## src/rtl/mandelbrot_ctrl_pkg.sv

```systemverilog
// Shared definitions for the mandelbrot kernel AXI4-Lite control slave:
// register offsets, AP_CTRL bit positions, FSM state types and a byte-strobe merge helper.
package mandelbrot_ctrl_pkg;

    localparam int AXI_ADDR_W = 12;
    localparam int AXI_DATA_W = 32;
    localparam int AXI_STRB_W = AXI_DATA_W / 8;

    // Only the low six address bits are decoded; higher bits alias.
    localparam logic [5:0] ADDR_AP_CTRL     = 6'h00;
    localparam logic [5:0] ADDR_GIE         = 6'h04;
    localparam logic [5:0] ADDR_IER         = 6'h08;
    localparam logic [5:0] ADDR_ISR         = 6'h0C;
    localparam logic [5:0] ADDR_CTRL_LENGTH = 6'h10;
    localparam logic [5:0] ADDR_A_LO        = 6'h18;
    localparam logic [5:0] ADDR_A_HI        = 6'h1C;

    localparam int AP_START_BIT        = 0;
    localparam int AP_DONE_BIT         = 1;
    localparam int AP_IDLE_BIT         = 2;
    localparam int AP_READY_BIT        = 3;
    localparam int AP_AUTO_RESTART_BIT = 7;

    typedef enum logic [1:0] {
        WRIDLE = 2'd0,
        WRDATA = 2'd1,
        WRRESP = 2'd2
    } wr_state_e;

    typedef enum logic {
        RDIDLE = 1'b0,
        RDDATA = 1'b1
    } rd_state_e;

    // Merge new write data into an old register value, one byte per strobe bit.
    function automatic logic [AXI_DATA_W-1:0] apply_strb(
        input logic [AXI_DATA_W-1:0] old_val,
        input logic [AXI_DATA_W-1:0] new_val,
        input logic [AXI_STRB_W-1:0] strb
    );
        logic [AXI_DATA_W-1:0] merged;
        for (int i = 0; i < AXI_STRB_W; i++) begin
            merged[i*8 +: 8] = strb[i] ? new_val[i*8 +: 8] : old_val[i*8 +: 8];
        end
        return merged;
    endfunction

endpackage

```

## src/rtl/mandelbrot_control_s_axi_if.sv

```systemverilog
// AXI4-Lite control-port bundle between the host-side initiator and the kernel control slave.
interface mandelbrot_control_s_axi_if;
    import mandelbrot_ctrl_pkg::*;

    logic                  awvalid;
    logic                  awready;
    logic [AXI_ADDR_W-1:0] awaddr;
    logic                  wvalid;
    logic                  wready;
    logic [AXI_DATA_W-1:0] wdata;
    logic [AXI_STRB_W-1:0] wstrb;
    logic                  bvalid;
    logic                  bready;
    logic [1:0]            bresp;
    logic                  arvalid;
    logic                  arready;
    logic [AXI_ADDR_W-1:0] araddr;
    logic                  rvalid;
    logic                  rready;
    logic [AXI_DATA_W-1:0] rdata;
    logic [1:0]            rresp;

    modport master (
        output awvalid, awaddr, wvalid, wdata, wstrb, bready, arvalid, araddr, rready,
        input  awready, wready, bvalid, bresp, arready, rvalid, rdata, rresp
    );

    modport slave (
        input  awvalid, awaddr, wvalid, wdata, wstrb, bready, arvalid, araddr, rready,
        output awready, wready, bvalid, bresp, arready, rvalid, rdata, rresp
    );

endinterface

```

## src/rtl/mandelbrot_control_s_axi.sv

```systemverilog
// AXI4-Lite control slave for the mandelbrot kernel: ap_ctrl handshake, interrupt
// registers and the kernel arguments ctrl_length and a (64-bit pointer).
module mandelbrot_control_s_axi
    import mandelbrot_ctrl_pkg::*;
#(
    parameter int C_S_AXI_ADDR_WIDTH = 12,
    parameter int C_S_AXI_DATA_WIDTH = 32
) (
    input  logic                     ap_clk,
    input  logic                     ap_rst,
    mandelbrot_control_s_axi_if.slave s_axi_control,
    output logic                     interrupt,
    output logic                     ap_start,
    input  logic                     ap_done,
    input  logic                     ap_idle,
    input  logic                     ap_ready,
    output logic [31:0]              ctrl_length,
    output logic [63:0]              a
);

    wr_state_e wstate;
    rd_state_e rstate;

    logic awready_q, wready_q, bvalid_q;
    logic arready_q, rvalid_q;
    logic [C_S_AXI_DATA_WIDTH-1:0] rdata_q;
    logic [C_S_AXI_DATA_WIDTH-1:0] rdata_next;
    logic [C_S_AXI_ADDR_WIDTH-1:0] awaddr_w;
    logic [C_S_AXI_ADDR_WIDTH-1:0] araddr_w;
    logic [5:0] waddr_q;
    logic [5:0] raddr_q;

    logic auto_restart;
    logic done_q, ready_q, idle_q;
    logic gie;
    logic [1:0] ier;
    logic [1:0] isr;
    logic [1:0] isr_event;

    logic w_hs, ar_hs, rd_done, wr_ctrl_lo;

    assign awaddr_w = s_axi_control.awaddr;
    assign araddr_w = s_axi_control.araddr;

    // Upper address bits are deliberately ignored.
    logic unused_addr_bits;
    assign unused_addr_bits = &{1'b0, awaddr_w[C_S_AXI_ADDR_WIDTH-1:6], araddr_w[C_S_AXI_ADDR_WIDTH-1:6]};

    assign w_hs       = wready_q & s_axi_control.wvalid;
    assign ar_hs      = arready_q & s_axi_control.arvalid;
    assign rd_done    = rvalid_q & s_axi_control.rready;
    assign wr_ctrl_lo = w_hs && (waddr_q == ADDR_AP_CTRL) && s_axi_control.wstrb[0];
    assign isr_event  = {ap_ready, ap_done};

    assign s_axi_control.awready = awready_q;
    assign s_axi_control.wready  = wready_q;
    assign s_axi_control.bvalid  = bvalid_q;
    assign s_axi_control.bresp   = 2'b00;
    assign s_axi_control.arready = arready_q;
    assign s_axi_control.rvalid  = rvalid_q;
    assign s_axi_control.rdata   = rdata_q;
    assign s_axi_control.rresp   = 2'b00;

    assign interrupt = gie & (|isr);

    // Write channel FSM: address, then data, then response; one write in flight.
    always_ff @(posedge ap_clk or posedge ap_rst) begin
        if (ap_rst) begin
            wstate    <= WRIDLE;
            awready_q <= 1'b0;
            wready_q  <= 1'b0;
            bvalid_q  <= 1'b0;
            waddr_q   <= '0;
        end else begin
            case (wstate)
                WRIDLE: begin
                    if (awready_q && s_axi_control.awvalid) begin
                        waddr_q   <= awaddr_w[5:0];
                        awready_q <= 1'b0;
                        wready_q  <= 1'b1;
                        wstate    <= WRDATA;
                    end else begin
                        awready_q <= 1'b1;
                    end
                end
                WRDATA: begin
                    if (s_axi_control.wvalid) begin
                        wready_q <= 1'b0;
                        bvalid_q <= 1'b1;
                        wstate   <= WRRESP;
                    end
                end
                WRRESP: begin
                    if (s_axi_control.bready) begin
                        bvalid_q  <= 1'b0;
                        awready_q <= 1'b1;
                        wstate    <= WRIDLE;
                    end
                end
                default: begin
                    awready_q <= 1'b0;
                    wready_q  <= 1'b0;
                    bvalid_q  <= 1'b0;
                    wstate    <= WRIDLE;
                end
            endcase
        end
    end

    // Read data mux evaluated on the incoming read address.
    always_comb begin
        rdata_next = '0;
        case (araddr_w[5:0])
            ADDR_AP_CTRL: begin
                rdata_next[AP_START_BIT]        = ap_start;
                rdata_next[AP_DONE_BIT]         = done_q;
                rdata_next[AP_IDLE_BIT]         = idle_q;
                rdata_next[AP_READY_BIT]        = ready_q;
                rdata_next[AP_AUTO_RESTART_BIT] = auto_restart;
            end
            ADDR_GIE:         rdata_next[0]   = gie;
            ADDR_IER:         rdata_next[1:0] = ier;
            ADDR_ISR:         rdata_next[1:0] = isr;
            ADDR_CTRL_LENGTH: rdata_next      = ctrl_length;
            ADDR_A_LO:        rdata_next      = a[31:0];
            ADDR_A_HI:        rdata_next      = a[63:32];
            default:          rdata_next      = '0;
        endcase
    end

    // Read channel FSM: capture data on the address handshake, hold until accepted.
    always_ff @(posedge ap_clk or posedge ap_rst) begin
        if (ap_rst) begin
            rstate    <= RDIDLE;
            arready_q <= 1'b0;
            rvalid_q  <= 1'b0;
            rdata_q   <= '0;
            raddr_q   <= '0;
        end else begin
            case (rstate)
                RDIDLE: begin
                    if (ar_hs) begin
                        rdata_q   <= rdata_next;
                        raddr_q   <= araddr_w[5:0];
                        arready_q <= 1'b0;
                        rvalid_q  <= 1'b1;
                        rstate    <= RDDATA;
                    end else begin
                        arready_q <= 1'b1;
                    end
                end
                RDDATA: begin
                    if (s_axi_control.rready) begin
                        rvalid_q  <= 1'b0;
                        arready_q <= 1'b1;
                        rstate    <= RDIDLE;
                    end
                end
                default: begin
                    arready_q <= 1'b0;
                    rvalid_q  <= 1'b0;
                    rstate    <= RDIDLE;
                end
            endcase
        end
    end

    // Control/status, interrupt and kernel-argument registers.
    always_ff @(posedge ap_clk or posedge ap_rst) begin
        if (ap_rst) begin
            ap_start     <= 1'b0;
            auto_restart <= 1'b0;
            done_q       <= 1'b0;
            ready_q      <= 1'b0;
            idle_q       <= 1'b0;
            gie          <= 1'b0;
            ier          <= '0;
            isr          <= '0;
            ctrl_length  <= '0;
            a            <= '0;
        end else begin
            idle_q <= ap_idle;

            if (wr_ctrl_lo && s_axi_control.wdata[AP_START_BIT]) begin
                ap_start <= 1'b1;
            end else if (ap_ready && !auto_restart) begin
                ap_start <= 1'b0;
            end

            if (wr_ctrl_lo) begin
                auto_restart <= s_axi_control.wdata[AP_AUTO_RESTART_BIT];
            end

            // A new pulse beats a clear-on-read landing in the same cycle.
            if (ap_done) begin
                done_q <= 1'b1;
            end else if (rd_done && raddr_q == ADDR_AP_CTRL) begin
                done_q <= 1'b0;
            end

            if (ap_ready) begin
                ready_q <= 1'b1;
            end else if (rd_done && raddr_q == ADDR_AP_CTRL) begin
                ready_q <= 1'b0;
            end

            if (w_hs && waddr_q == ADDR_GIE && s_axi_control.wstrb[0]) begin
                gie <= s_axi_control.wdata[0];
            end

            if (w_hs && waddr_q == ADDR_IER && s_axi_control.wstrb[0]) begin
                ier <= s_axi_control.wdata[1:0];
            end

            for (int i = 0; i < 2; i++) begin
                if (isr_event[i] && ier[i]) begin
                    isr[i] <= 1'b1;
                end else if (w_hs && waddr_q == ADDR_ISR && s_axi_control.wstrb[0] && s_axi_control.wdata[i]) begin
                    isr[i] <= ~isr[i];
                end
            end

            if (w_hs && waddr_q == ADDR_CTRL_LENGTH) begin
                ctrl_length <= apply_strb(ctrl_length, s_axi_control.wdata, s_axi_control.wstrb);
            end

            if (w_hs && waddr_q == ADDR_A_LO) begin
                a[31:0] <= apply_strb(a[31:0], s_axi_control.wdata, s_axi_control.wstrb);
            end

            if (w_hs && waddr_q == ADDR_A_HI) begin
                a[63:32] <= apply_strb(a[63:32], s_axi_control.wdata, s_axi_control.wstrb);
            end
        end
    end

endmodule

```

## src/flat_wrapper.sv

```systemverilog
// flat-port wrapper written by rule: the top's interface ports become plain ports
module mandelbrot_control_s_axi_flat import mandelbrot_ctrl_pkg::*;
#(
    parameter int C_S_AXI_ADDR_WIDTH = 12,
    parameter int C_S_AXI_DATA_WIDTH = 32
)
  (ap_clk, ap_rst, interrupt, ap_start, ap_done, ap_idle, ap_ready, ctrl_length, a, s_axi_control_awvalid, s_axi_control_awaddr, s_axi_control_wvalid, s_axi_control_wdata, s_axi_control_wstrb, s_axi_control_bready, s_axi_control_arvalid, s_axi_control_araddr, s_axi_control_rready, s_axi_control_awready, s_axi_control_wready, s_axi_control_bvalid, s_axi_control_bresp, s_axi_control_arready, s_axi_control_rvalid, s_axi_control_rdata, s_axi_control_rresp);
  mandelbrot_control_s_axi_if s_axi_control_i ();
  input  logic ap_clk;
  input  logic ap_rst;
  output logic interrupt;
  output logic ap_start;
  input  logic ap_done;
  input  logic ap_idle;
  input  logic ap_ready;
  output logic [31:0] ctrl_length;
  output logic [63:0] a;
  input wire logic [$bits(s_axi_control_i.awvalid)-1:0] s_axi_control_awvalid;
  input wire logic [$bits(s_axi_control_i.awaddr)-1:0] s_axi_control_awaddr;
  input wire logic [$bits(s_axi_control_i.wvalid)-1:0] s_axi_control_wvalid;
  input wire logic [$bits(s_axi_control_i.wdata)-1:0] s_axi_control_wdata;
  input wire logic [$bits(s_axi_control_i.wstrb)-1:0] s_axi_control_wstrb;
  input wire logic [$bits(s_axi_control_i.bready)-1:0] s_axi_control_bready;
  input wire logic [$bits(s_axi_control_i.arvalid)-1:0] s_axi_control_arvalid;
  input wire logic [$bits(s_axi_control_i.araddr)-1:0] s_axi_control_araddr;
  input wire logic [$bits(s_axi_control_i.rready)-1:0] s_axi_control_rready;
  output wire logic [$bits(s_axi_control_i.awready)-1:0] s_axi_control_awready;
  output wire logic [$bits(s_axi_control_i.wready)-1:0] s_axi_control_wready;
  output wire logic [$bits(s_axi_control_i.bvalid)-1:0] s_axi_control_bvalid;
  output wire logic [$bits(s_axi_control_i.bresp)-1:0] s_axi_control_bresp;
  output wire logic [$bits(s_axi_control_i.arready)-1:0] s_axi_control_arready;
  output wire logic [$bits(s_axi_control_i.rvalid)-1:0] s_axi_control_rvalid;
  output wire logic [$bits(s_axi_control_i.rdata)-1:0] s_axi_control_rdata;
  output wire logic [$bits(s_axi_control_i.rresp)-1:0] s_axi_control_rresp;
  assign s_axi_control_i.awvalid = s_axi_control_awvalid;
  assign s_axi_control_i.awaddr = s_axi_control_awaddr;
  assign s_axi_control_i.wvalid = s_axi_control_wvalid;
  assign s_axi_control_i.wdata = s_axi_control_wdata;
  assign s_axi_control_i.wstrb = s_axi_control_wstrb;
  assign s_axi_control_i.bready = s_axi_control_bready;
  assign s_axi_control_i.arvalid = s_axi_control_arvalid;
  assign s_axi_control_i.araddr = s_axi_control_araddr;
  assign s_axi_control_i.rready = s_axi_control_rready;
  assign s_axi_control_awready = s_axi_control_i.awready;
  assign s_axi_control_wready = s_axi_control_i.wready;
  assign s_axi_control_bvalid = s_axi_control_i.bvalid;
  assign s_axi_control_bresp = s_axi_control_i.bresp;
  assign s_axi_control_arready = s_axi_control_i.arready;
  assign s_axi_control_rvalid = s_axi_control_i.rvalid;
  assign s_axi_control_rdata = s_axi_control_i.rdata;
  assign s_axi_control_rresp = s_axi_control_i.rresp;
  mandelbrot_control_s_axi #(.C_S_AXI_ADDR_WIDTH(C_S_AXI_ADDR_WIDTH), .C_S_AXI_DATA_WIDTH(C_S_AXI_DATA_WIDTH)) u_core (.ap_clk(ap_clk), .ap_rst(ap_rst), .s_axi_control(s_axi_control_i), .interrupt(interrupt), .ap_start(ap_start), .ap_done(ap_done), .ap_idle(ap_idle), .ap_ready(ap_ready), .ctrl_length(ctrl_length), .a(a));
endmodule
```

## config.mk

```make
export PLATFORM = ihp-sg13g2
export DESIGN_NAME = mandelbrot_control_s_axi_flat
export DESIGN_NICKNAME = d
export VERILOG_FILES = /design/src/rtl/mandelbrot_ctrl_pkg.sv /design/src/rtl/mandelbrot_control_s_axi_if.sv /design/src/rtl/mandelbrot_control_s_axi.sv /design/src/flat_wrapper.sv
export SDC_FILE = /design/constraint.sdc
export NUM_CORES = 1
export LEC_CHECK = 0
export BUFFER_PORTS_ARGS = -buffer_cell sg13g2_buf_4
export CORE_MARGIN = 17
export CORE_UTILIZATION = 45
export DETAILED_ROUTE_END_ITERATION = 10
export GPL_TIMING_DRIVEN = 0
export PLACE_DENSITY = 0.81
export SKIP_LAST_GASP = 1
export SYNTH_ARGS = -nofsm -noshare
export SYNTH_HDL_FRONTEND = slang
export SYNTH_SLANG_ARGS = --single-unit
export TNS_END_PERCENT = 100
```

## constraint.sdc

```tcl
create_clock -name ap_clk -period 4 [get_ports ap_clk]
set_input_delay 0.8 -clock ap_clk [delete_from_list [all_inputs] [get_ports ap_clk]]
set_output_delay 0.8 -clock ap_clk [all_outputs]
set_load 0.03 [all_outputs]
```

Word-level counts from Yosys, hierarchy flattened
Cells that the tools add are included.
{ "classes": {"n_eq_ne": 19, "reduce_logical": 49, "mux": 37, "n_bitwise": 10} }
{ "ops": {"columns": ["operator", "n"], "rows": [
  ["case mux 24 bit (3 select lines)", 1],
  ["== test 6 x 5 -> 1 bit, second input constant", 6],
  ["AND reduction 2 bit", 16],
  ["== test 6 x 4 -> 1 bit, second input constant", 4],
  ["2-to-1 mux 1 bit", 21],
  ["logical AND 1 bit", 19],
  ["logical NOT 6 bit", 3],
  ["== test 6 x 3 -> 1 bit, second input constant", 2],
  ["nonzero test 2 bit", 5],
  ["case mux 1 bit (3 select lines)", 3],
  ["case mux 3 bit (3 select lines)", 1],
  ["AND reduction 3 bit", 3],
  ["case mux 2 bit (4 select lines)", 1],
  ["case mux 1 bit (7 select lines)", 1],
  ["2-to-1 mux 2 bit", 3],
  ["inequality test 2 bit, second input constant", 3],
  ["inverter 1 bit", 6],
  ["case mux 1 bit (2 select lines)", 3],
  ["case mux 1 bit (6 select lines)", 1],
  ["case mux 2 bit (3 select lines)", 1],
  ["bitwise AND 1 bit", 4],
  ["inequality test 2 x 1 -> 1 bit, second input constant", 2],
  ["case mux 1 bit (4 select lines)", 1],
  ["== test 2 x 1 -> 1 bit, second input constant", 1],
  ["other kinds (4)", 4]
]} }
{ "totals": {"register_bits": 158, "out_inout_bits": 139, "elab_cells": 146, "input_bits": 70} }

Logic depth before layout (Yosys ltp)
Gate-level depths: netlist of run 1.
{ "logic_depth": {"word_depth": 6, "ltp_mapped": 7, "mapped_depth_nobuf": 4} }

Worst setup path before layout of run 1
Ideal clock, no wire load.
{ "synth_timing": {"path_kind": "input to register", "start": "input s_axi_control_wvalid", "end": "register u_core.ier[0]", "stages": 5, "arrival_ns": 1.544, "path_slack_ns": 2.334, "setup_ns": 0.122, "n_path_buf": 1, "required_time_ns": 3.878, "path_cell_list": "nand3b_1 or4_1 buf_2 nor2_1 mux2_1"} }
{ "synth_between": {"elab_chain_cells": 3} }
{ "synth_lines": {"columns": ["element", "line_no", "rtl"], "rows": [
  ["start, declared", "flat_wrapper.sv:20", "input wire logic [$bits(s_axi_control_i.wvalid)-1:0] s_axi_control_wvalid;"],
  ["bitwise AND 1 bit", "mandelbrot_control_s_axi.sv:49", "assign w_hs = wready_q & s_axi_control.wvalid;"],
  ["logical AND 1 bit (2 in series)", "mandelbrot_control_s_axi.sv:211", "if (w_hs && waddr_q == ADDR_IER && s_axi_control.wstrb[0]) begin"],
  ["end signal, assigned", "mandelbrot_control_s_axi.sv:212", "ier <= s_axi_control.wdata[1:0];"],
  ["end, declared", "mandelbrot_control_s_axi.sv:36", "logic [1:0] ier;"]
]} }
Every way passes these cells.
A chain may end at the register's enable or synchronous reset.

Final worst setup path of run 1
{ "layout_timing": {"start": "input s_axi_control_araddr[2]", "end": "register u_core.rdata_q[6], in the netlist u_core.s_axi_control.rdata[6]"} }
{ "layout_between": {"elab_chain_cells": 2, "word_cells_on_any_way": 4, "classes_between": "3 x eq/ne; 1 x mux"} }
{ "layout_lines": {"columns": ["element", "line_no", "rtl"], "rows": [
  ["start, declared", "flat_wrapper.sv:25", "input wire logic [$bits(s_axi_control_i.araddr)-1:0] s_axi_control_araddr;"],
  ["== test 6 x 5 -> 1 bit", "mandelbrot_control_s_axi.sv:113", "case (araddr_w[5:0])"],
  ["case mux 3 bit (3 select lines) *", "mandelbrot_control_s_axi.sv:113", null],
  ["end signal, assigned", "mandelbrot_control_s_axi.sv:143", "rdata_q <= rdata_next;"],
  ["end, declared", "mandelbrot_control_s_axi.sv:26", "logic [C_S_AXI_DATA_WIDTH-1:0] rdata_q;"]
]} }
Mark *: on every way between the ends. The rest lies on a longest branch, timed or not.

==> results.yml, run 1 <==
routing:
  drc: 0
  routedWlPerCell_um: 37.5
  ant_nets: 0
  vias: 5192
  drt-pass1-iter-count: 4
  via_per_inst: 6.31
  first_iter_violations: 338
  drt-total-wl_um: 30900
cts:
  hold_buffers: 0
  postCtsSetupRepairBufs: 0
  clk_pin_slew_worst_paths_ns: 0.02
  cts_made_buffers: 49
  clk_latency_ns: 0.37
  cts_tree: "done"
  cts-htree-levels: 5
  cts_root_buffer: "buf_8"
  clock-sinks: 158
  clockBufferDepth: 3
  cts_resized: 0
worst_setup_path:
  arrival_ns: 2.34
  path_buf_inv: 6
  crit_required_ns: 4.23
  slowest_delay_ns: 0.23
  crit_path_max_fanout: 8
  crit_path_frequent_cell: "buf_1"
  path_class: "input port to flip-flop"
  cp_cell_sequence: "buf_2 > buf_1 > nor2_1 > and3_1 > buf_8 > buf_1 > buf_8 > buf_1 > a22oi_1 > o21ai_1"
  slowest_stage: "buf_1"
  endpoint_kind: "flip-flop"
  critPathLaunchType: "input port"
  crit_family: "buffers and inverters"
sta:
  fmax_mhz: 474
  slew_violations: 0
  rsz0062_at_grt: "no"
  finalCritPeriodShare: 0.528
  max_slew.worst_pin.slew_ns: 0.321
  period_needed_ns: 2.11
  final_hold_viol_count: 0
  skew_ns: 0.0131
  drv_fanout: 1
  finalSetupViolCount: 0
  max_slew_margin: 0.872
  whs_ns: 0.283
layout:
  multi_input_area_um2: 4320
  fillCellCount: 1262
  fin_nets: 893
  regArea_um2: 7740
  drive_gt1_frac: 0.317
  diodes: 0
  syn2layout_area_growth_pct: 36.7
global_route:
  antenna_found_initial: 0
  grt_pass1_wl_um: 45700
  grt_start_max_net_pins: 17
  overflow: 0
  grt_pass1_vias: 5634
  grt_use_total: 0.103
placement:
  hpwlAfterDp_um: 24500
  place_congestion: 0.544
  portBuffers: 188
power:
  power_density_nw_per_um2: 345
  ir_worst_vdd_uv: 5600
  p_seq_frac: 0.499
  leakagePower_nw: 780
  design_power_total_mw: 5.93
  clock_power_share: 0.288
  p_switching_mw: 1.40
  power.share.combinational: 0.213
  p_sw_frac: 0.236
  internal_power_mw: 4.53
min_path:
  hp-class: "flip-flop to flip-flop"
synthesis:
  synth_seq_area_share: 0.614
  syn_avg_cell_area_um2: 23.7
  yosys_most_used_dff: "dfrbpq_1"
  yosys_warnings: 1
  ys_types: 29
  netlist_top_cells_count: "158 x dfrbpq_1, 147 x mux2_1, 53 x nand2_1, 41 x o21ai_1, 32 x a22oi_1"
  ys_ff_latch: 158
  synthesis.area_um2: 12600
  synthCells: 532
  yosysMostFrequentCell: "dfrbpq_1"
  synth_top_area_share: 0.614
  synth_largest_area_cell: "dfrbpq_1"
  synth.area.top_cells: "dfrbpq_1 61%, mux2_1 21%, nand2_1 3.1%, o21ai_1 3.0%, a22oi_1 2.8%"
floorplan:
  tapCellCount: 0
  num_io_pins: 209
  rows: 43
  start_util: 0.465
  core_area_um2: 27100
  die_height_um: 201
  die_area_um2: 40500
  dieWidth_um: 201
run:
  cap_viol_max_count: 0
outcome:
  violations: "fanout limit"
  status: "finished with violations"
worst paths after layout:
kind                                               startpoint                            end  slack [ns]  cells after the start
max in group asynchronous                              ap_rst                   u_core.a[39]        2.44                      6
min in group asynchronous                              ap_rst                  u_core.isr[0]        1.00                      4
worst max-delay path                  s_axi_control_araddr[2]  u_core.s_axi_control.rdata[6]        1.89                     10
worst min-delay path            u_core.s_axi_control.rdata[9]  u_core.s_axi_control.rdata[9]        0.28                      2
worst min register to register  u_core.s_axi_control.rdata[9]  u_core.s_axi_control.rdata[9]        0.28                      2
worst max register to register                  u_core.rstate              u_core.raddr_q[1]        2.69                      6
flip-flops by register name (all words and copies together) (netlist names), 2 cells and up:
register / flops
u_core.a: 64
u_core.ctrl_length: 32
u_core.ier: 2
u_core.isr: 2
u_core.raddr_q: 6
u_core.s_axi_control.rdata: 32
u_core.waddr_q: 6
u_core.wstate: 2
routing by layer:
metal	routed length, µm	global-route usage
Metal2	16900	0.268
Metal5	0	0
Metal4	750	0.000552
Metal3	13200	0.154
cell families after synthesis:
logic type / after synthesis / share of synthesized area
mux: 148 / 0.215
flops: 158 / 0.614
other cells: 1 / 0.000576
buf+inv: 53 / 0.0419
compound gates: 80 / 0.0641
simple gates: 92 / 0.0641
tightest hold or removal path, cell delays in order (launching register included):
cell and delay (ns):
dfrbpq_1 0.17, nand2_1 0.04, o21ai_1 0.04
per-stage QoR:
stage               cells   util  area, µm²  setup WS (ns)  TNS (ns)
finish                823  0.636      17200           1.89         0
global route          823  0.636      17200           1.75         0
CTS                   823  0.636      17200           1.87         0
detailed placement    772  0.580      15700           1.48         0
global placement      723  0.567      15300         -0.547    -80.07
floorplan             535      -      12600          0.303         0
cell usage in the layout (no fill, tap or decap), types with 3 or more instances in the layout:
cell type	n
a21o_1	4
a22oi_1	32
buf_1	70
tielo	4
nand2b_1	5
nand3b_1	5
inv_1	13
buf_16	16
mux2_1	147
buf_4	203
buf_2	3
dfrbpq_1	158
nand2_1	53
and2_1	3
nor2_1	6
o21ai_1	41
nor4_2	3
nor3_1	3
nand3_1	4
buf_8	36
power by group through the flow:
stage | clock network (mW) | registers (mW) | logic, mW
2_1_floorplan | 0 | 3.21 | 0.407
3_3_place_gp | 0 | 2.97 | 1.22
3_5_place_dp | 0 | 2.98 | 1.28
4_1_cts | 1.72 | 2.96 | 1.28
5_1_grt | 1.79 | 3.00 | 1.34
6_report | 1.71 | 2.96 | 1.26
final cells by class:
class	instances	share of cell area
tie	4	0.00169
clock inverter	2	0.000632
inverter	11	0.00348
clock buffer	49	0.0874
timing repair buffer	237	0.179
sequential	158	0.450
buffer	42	0.0272
multi-input combinational	320	0.251
Note: power is estimated with default switching activity, not from simulation.
==> inputs of run 2 (changes only) <==
==> constraint.sdc (replaced) <==
create_clock -name ap_clk -period 2.21 [get_ports ap_clk]
set_input_delay 0.442 -clock ap_clk [delete_from_list [all_inputs] [get_ports ap_clk]]
set_output_delay 0.442 -clock ap_clk [all_outputs]
set_load 0.03 [all_outputs]
==> run 2 against run 1 <==
  * The run still ends with fanout limit unresolved
  * Largest power group unchanged
  * Clock-buffer cell count stayed put
  * Via count is 0.67% lower
  * First-iteration DRC count is 9.5% lower
  * Largest cell class unchanged
==> results.yml, run 2 (same netlist as run 1, synthesis figures left out) <==
worst_setup_path:
  arrival_ns: 1.94
  slowest_stage: "buf_1"
  slowest_delay_ns: 0.23
  cp_cell_sequence: "buf_2 > buf_1 > nor2_1 > and3_1 > buf_8 > buf_1 > buf_8 > buf_1 > a22oi_1 > o21ai_1"
  crit_required_ns: 2.44
  path_class: "input port to flip-flop"
  crit_path_max_fanout: 8
  path_buf_inv: 6
  critPathLaunchType: "input port"
  crit_path_frequent_cell: "buf_1"
  crit_family: "buffers and inverters"
  endpoint_kind: "flip-flop"
cts:
  cts_resized: 0
  clockBufferDepth: 3
  hold_buffers: 0
  clock-sinks: 158
  cts_made_buffers: 49
  cts_tree: "done"
  clk_latency_ns: 0.36
  clk_pin_slew_worst_paths_ns: 0.03
  cts-htree-levels: 5
  cts_root_buffer: "buf_8"
  postCtsSetupRepairBufs: 0
global_route:
  grt_use_total: 0.0995
  antenna_found_initial: 0
  grt_pass1_wl_um: 44400
  grt_start_max_net_pins: 17
  grt_pass1_vias: 5608
  overflow: 0
floorplan:
  tapCellCount: 0
  dieWidth_um: 201
  num_io_pins: 209
  die_height_um: 201
  rows: 43
  core_area_um2: 27100
  die_area_um2: 40500
  start_util: 0.465
routing:
  drt-total-wl_um: 30200
  first_iter_violations: 306
  routedWlPerCell_um: 36.7
  vias: 5157
  drc: 0
  via_per_inst: 6.28
  drt-pass1-iter-count: 4
  ant_nets: 0
layout:
  fillCellCount: 1246
  top_register: "u_core.a"
  final_common_cell: "buf_4"
  final_cell_area_um2: 17200
  syn2layout_area_growth_pct: 36.6
  largest_register_ffs: 64
  drive_gt1_frac: 0.319
  mostFrequentLayoutCells: "203 x buf_4, 158 x dfrbpq_1, 147 x mux2_1"
  fin_nets: 891
  multi_input_area_um2: 4320
  regArea_um2: 7740
  diodes: 0
sta:
  max_slew_margin: 0.865
  drv_fanout: 1
  finalSetupViolCount: 0
  finalCritPeriodShare: 0.775
  skew_ns: 0.00418
  max_slew.worst_pin.slew_ns: 0.338
  finalSetupTns_ns: 0
  fmax_mhz: 584
  slew_violations: 0
  whs_ns: 0.167
  final_hold_viol_count: 0
  period_needed_ns: 1.71
  rsz0062_at_grt: "no"
placement:
  place_congestion: 0.538
  portBuffers: 188
  placed_area_um2: 15700
  hpwlAfterDp_um: 24000
power:
  clock_power_share: 0.288
  p_seq_frac: 0.499
  internal_power_mw: 8.20
  power.share.combinational: 0.212
  leakagePower_nw: 780
  p_switching_mw: 2.51
  ir_worst_vdd_uv: 7570
  p_sw_frac: 0.234
  power_density_nw_per_um2: 623
min_path:
  hp-class: "input port to flip-flop"
run:
  cap_viol_max_count: 0
outcome:
  status: "finished with violations"
  violations: "fanout limit"
==> run 2: path summary, 6_finish.rpt <==
check	slack, ns	to	cells past startpoint	start
max	0.50	u_core.s_axi_control.rdata[30]	10	s_axi_control_araddr[2]
min	0.17	u_core.idle_q	1	ap_idle
max reg2reg	0.88	u_core.raddr_q[1]	6	u_core.rstate
min reg2reg	0.28	u_core.s_axi_control.rdata[11]	2	u_core.s_axi_control.rdata[11]
max in group asynchronous	0.96	u_core.ctrl_length[11]	6	ap_rst
min in group asynchronous	0.52	u_core.s_axi_control.rdata[10]	3	ap_rst
==> run 2: final cells by class <==
cell class / count / area share
clock buffer: 49 / 0.0874
sequential: 158 / 0.450
inverter: 11 / 0.00359
multi-input combinational: 320 / 0.251
clock inverter: 2 / 0.000633
timing repair buffer: 235 / 0.178
tie: 4 / 0.00169
buffer: 42 / 0.0272
==> run 2: per-layer routing <==
metal | share of wire | GRT usage | routed length [µm]
Metal3 | 0.43 | 0.154 | 13100
Metal5 | 0 | 0 | 0
Metal2 | 0.54 | 0.252 | 16400
Metal4 | 0.022 | 0.00265 | 655
==> run 2: power groups by stage <==
stage | clock (mW) | sequential, mW | combinational [mW]
after floorplan | 0 | 5.79 | 0.737
after global placement | 0 | 5.35 | 2.21
after detailed placement | 0 | 5.38 | 2.29
after global routing | 3.23 | 5.42 | 2.40
after CTS | 3.11 | 5.35 | 2.30
final | 3.09 | 5.35 | 2.27
==> run 2: per-stage QoR <==
stage | utilization | setup slack (ns) | cells | power (mW)
floorplan | - | 0.189 | 535 | 6.53
global placement | 0.567 | -0.321 | 723 | 7.56
detailed placement | 0.580 | 0.0850 | 770 | 7.67
CTS | 0.636 | 0.471 | 821 | 10.8
global route | 0.636 | 0.355 | 821 | 11.1
finish | 0.636 | 0.498 | 821 | 10.7
==> inputs of run 3 (changes only) <==
==> constraint.sdc (replaced) <==
create_clock -name ap_clk -period 1.6 [get_ports ap_clk]
set_input_delay 0.32 -clock ap_clk [delete_from_list [all_inputs] [get_ports ap_clk]]
set_output_delay 0.32 -clock ap_clk [all_outputs]
set_load 0.03 [all_outputs]
==> run 3 against run 2 <==
  * The flow still finishes with violations (fanout limit)
  * Sequential power is 38% higher
  * Worst hold slack worse by 0.13 ns
  * Cell count stayed put
  * Combinational power is 38% higher
  * Clock skew is 0.0017 ns higher
  * Die area stayed put
  * Critical path depth stayed put
  * Core utilization hardly changed
  * Register-to-register slack worse by 0.63 ns
  * Critical endpoint is now u_core.s_axi_control.rdata[28]
  * Largest cell class unchanged
  * Largest power group unchanged
==> results.yml, run 3 (same netlist as run 1, synthesis figures left out) <==
floorplan:
  tapCellCount: 0
  core_area_um2: 27100
  die_height_um: 201
  dieWidth_um: 201
  num_io_pins: 209
  start_util: 0.465
  rows: 43
  die_area_um2: 40500
sta:
  skew_ns: 0.00590
  rsz0062_at_grt: "no"
  fmax_mhz: 672
  drv_fanout: 1
  max_slew_margin: 0.862
  finalSetupViolCount: 0
  whs_ns: 0.0390
  slew_violations: 0
  finalCritPeriodShare: 0.931
  max_slew.worst_pin.slew_ns: 0.345
  period_needed_ns: 1.49
  final_hold_viol_count: 0
layout:
  top_register: "u_core.a"
  syn2layout_area_growth_pct: 36.6
  fillCellCount: 1278
  mostFrequentLayoutCells: "203 x buf_4, 158 x dfrbpq_1, 147 x mux2_1"
  final_cell_area_um2: 17200
  multi_input_area_um2: 4320
  fin_util: 0.636
  fin_nets: 891
  diodes: 0
  final_common_cell: "buf_4"
  regArea_um2: 7740
  largest_register_ffs: 64
  drive_gt1_frac: 0.320
power:
  power_density_nw_per_um2: 860
  ir_worst_vdd_uv: 4910
  leakagePower_nw: 778
global_route:
  grt_util_metal3: 0.159
  grt.busiest_layer: "Metal2"
  grt.metal2_usage: 0.251
  grt_start_max_net_pins: 17
  grt_use_total: 0.100
  grt_pass1_vias: 5619
  grt_util_metal4: 0
  grt_pass1_wl_um: 44700
  overflow: 0
  antenna_found_initial: 0
cts:
  clock-sinks: 158
  postCtsSetupRepairBufs: 0
  cts_made_buffers: 49
  cts_tree: "done"
  cts_root_buffer: "buf_8"
  cts-htree-levels: 5
  clockBufferDepth: 3
  clk_pin_slew_worst_paths_ns: 0.03
  clk_latency_ns: 0.37
worst_setup_path:
  critPathLaunchType: "input port"
  crit_start: "s_axi_control_araddr[2]"
  r2r-start: "u_core.rstate"
  path_class: "input port to flip-flop"
  arrival_ns: 1.72
  crit_required_ns: 1.83
  endpoint_kind: "flip-flop"
  crit_path_max_fanout: 8
outcome:
  status: "finished with violations"
  violations: "fanout limit"
routing:
  via_per_inst: 6.15
  routedWlPerCell_um: 36.6
  drt-total-wl_um: 30100
  drc: 0
  drt-pass1-iter-count: 4
  ant_nets: 0
  first_iter_violations: 284
  vias: 5052
min_path:
  min_from: "ap_idle"
  hp-class: "input port to flip-flop"
placement:
  placed_area_um2: 15700
  hpwlAfterDp_um: 23600
  place_congestion: 0.560
  portBuffers: 188
run:
  cap_viol_max_count: 0
## run 3: cell types whose count changed in the layout (fill, tap and decap cells not counted)
cell	delta
inv_4	+1
inv_2	-1
buf_2	+1
buf_1	-1
## run 3: worst paths after layout
| kind | to | slack, ns | depth (start not counted) |
|---|---|---|---|
| worst max-delay path | u_core.s_axi_control.rdata[28] | 0.11 | 10 |
| worst min-delay path | u_core.idle_q | 0.04 | 1 |
| worst max register to register | u_core.raddr_q[2] | 0.25 | 6 |
| max in group asynchronous | u_core.s_axi_control.wready | 0.45 | 6 |
| worst min register to register | u_core.s_axi_control.rdata[5] | 0.29 | 2 |
| min in group asynchronous | u_core.s_axi_control.rdata[30] | 0.35 | 3 |
## run 3: critical path: stages
cell and delay (ns):
buf_2 0.10, buf_1 0.21, nor2_1 0.12, and3_1 0.17, buf_8 0.09, buf_1 0.22
buf_8 0.14, buf_2 0.15, a22oi_1 0.10, o21ai_1 0.10
## run 3: routing by layer
layer | vias up | part of all wire | wire length (µm)
Metal1 | 2595 | - | -
Metal2 | 2406 | 0.54 | 16300
Metal3 | 51 | 0.45 | 13500
Metal4 | 0 | 0.012 | 349
Metal5 | - | 0 | 0
## run 3: layout make-up
class,count,share of cell area
tie cells,4,0.00169
multi-input cells,320,0.251
clock buffers,49,0.0874
flip-flops and latches,158,0.450
repair buffers,235,0.178
clock inverters,2,0.000633
plain buffers,42,0.0272
inverters,11,0.00380
## run 3: repair_timing
item	CTS	global route
hold buffers	0	0
gates resized for setup	1	0
setup endpoints to repair	5	0
## run 3: metrics by stage
stage	power [mW]	setup WS [ns]	std cells	setup TNS [ns]
3_3_place_gp	10.4	0.0352	723	0
5_1_grt	15.3	0.0179	821	0
4_1_cts	14.9	0.0928	821	0
3_5_place_dp	10.6	-0.402	770	-4.40
6_report	14.8	0.111	821	0
2_1_floorplan	9.01	0.382	535	0
## run 3: power breakdown
group,switching (mW),internal (mW)
clock network,1.30,2.96
registers,0.554,6.84
logic,1.61,1.53
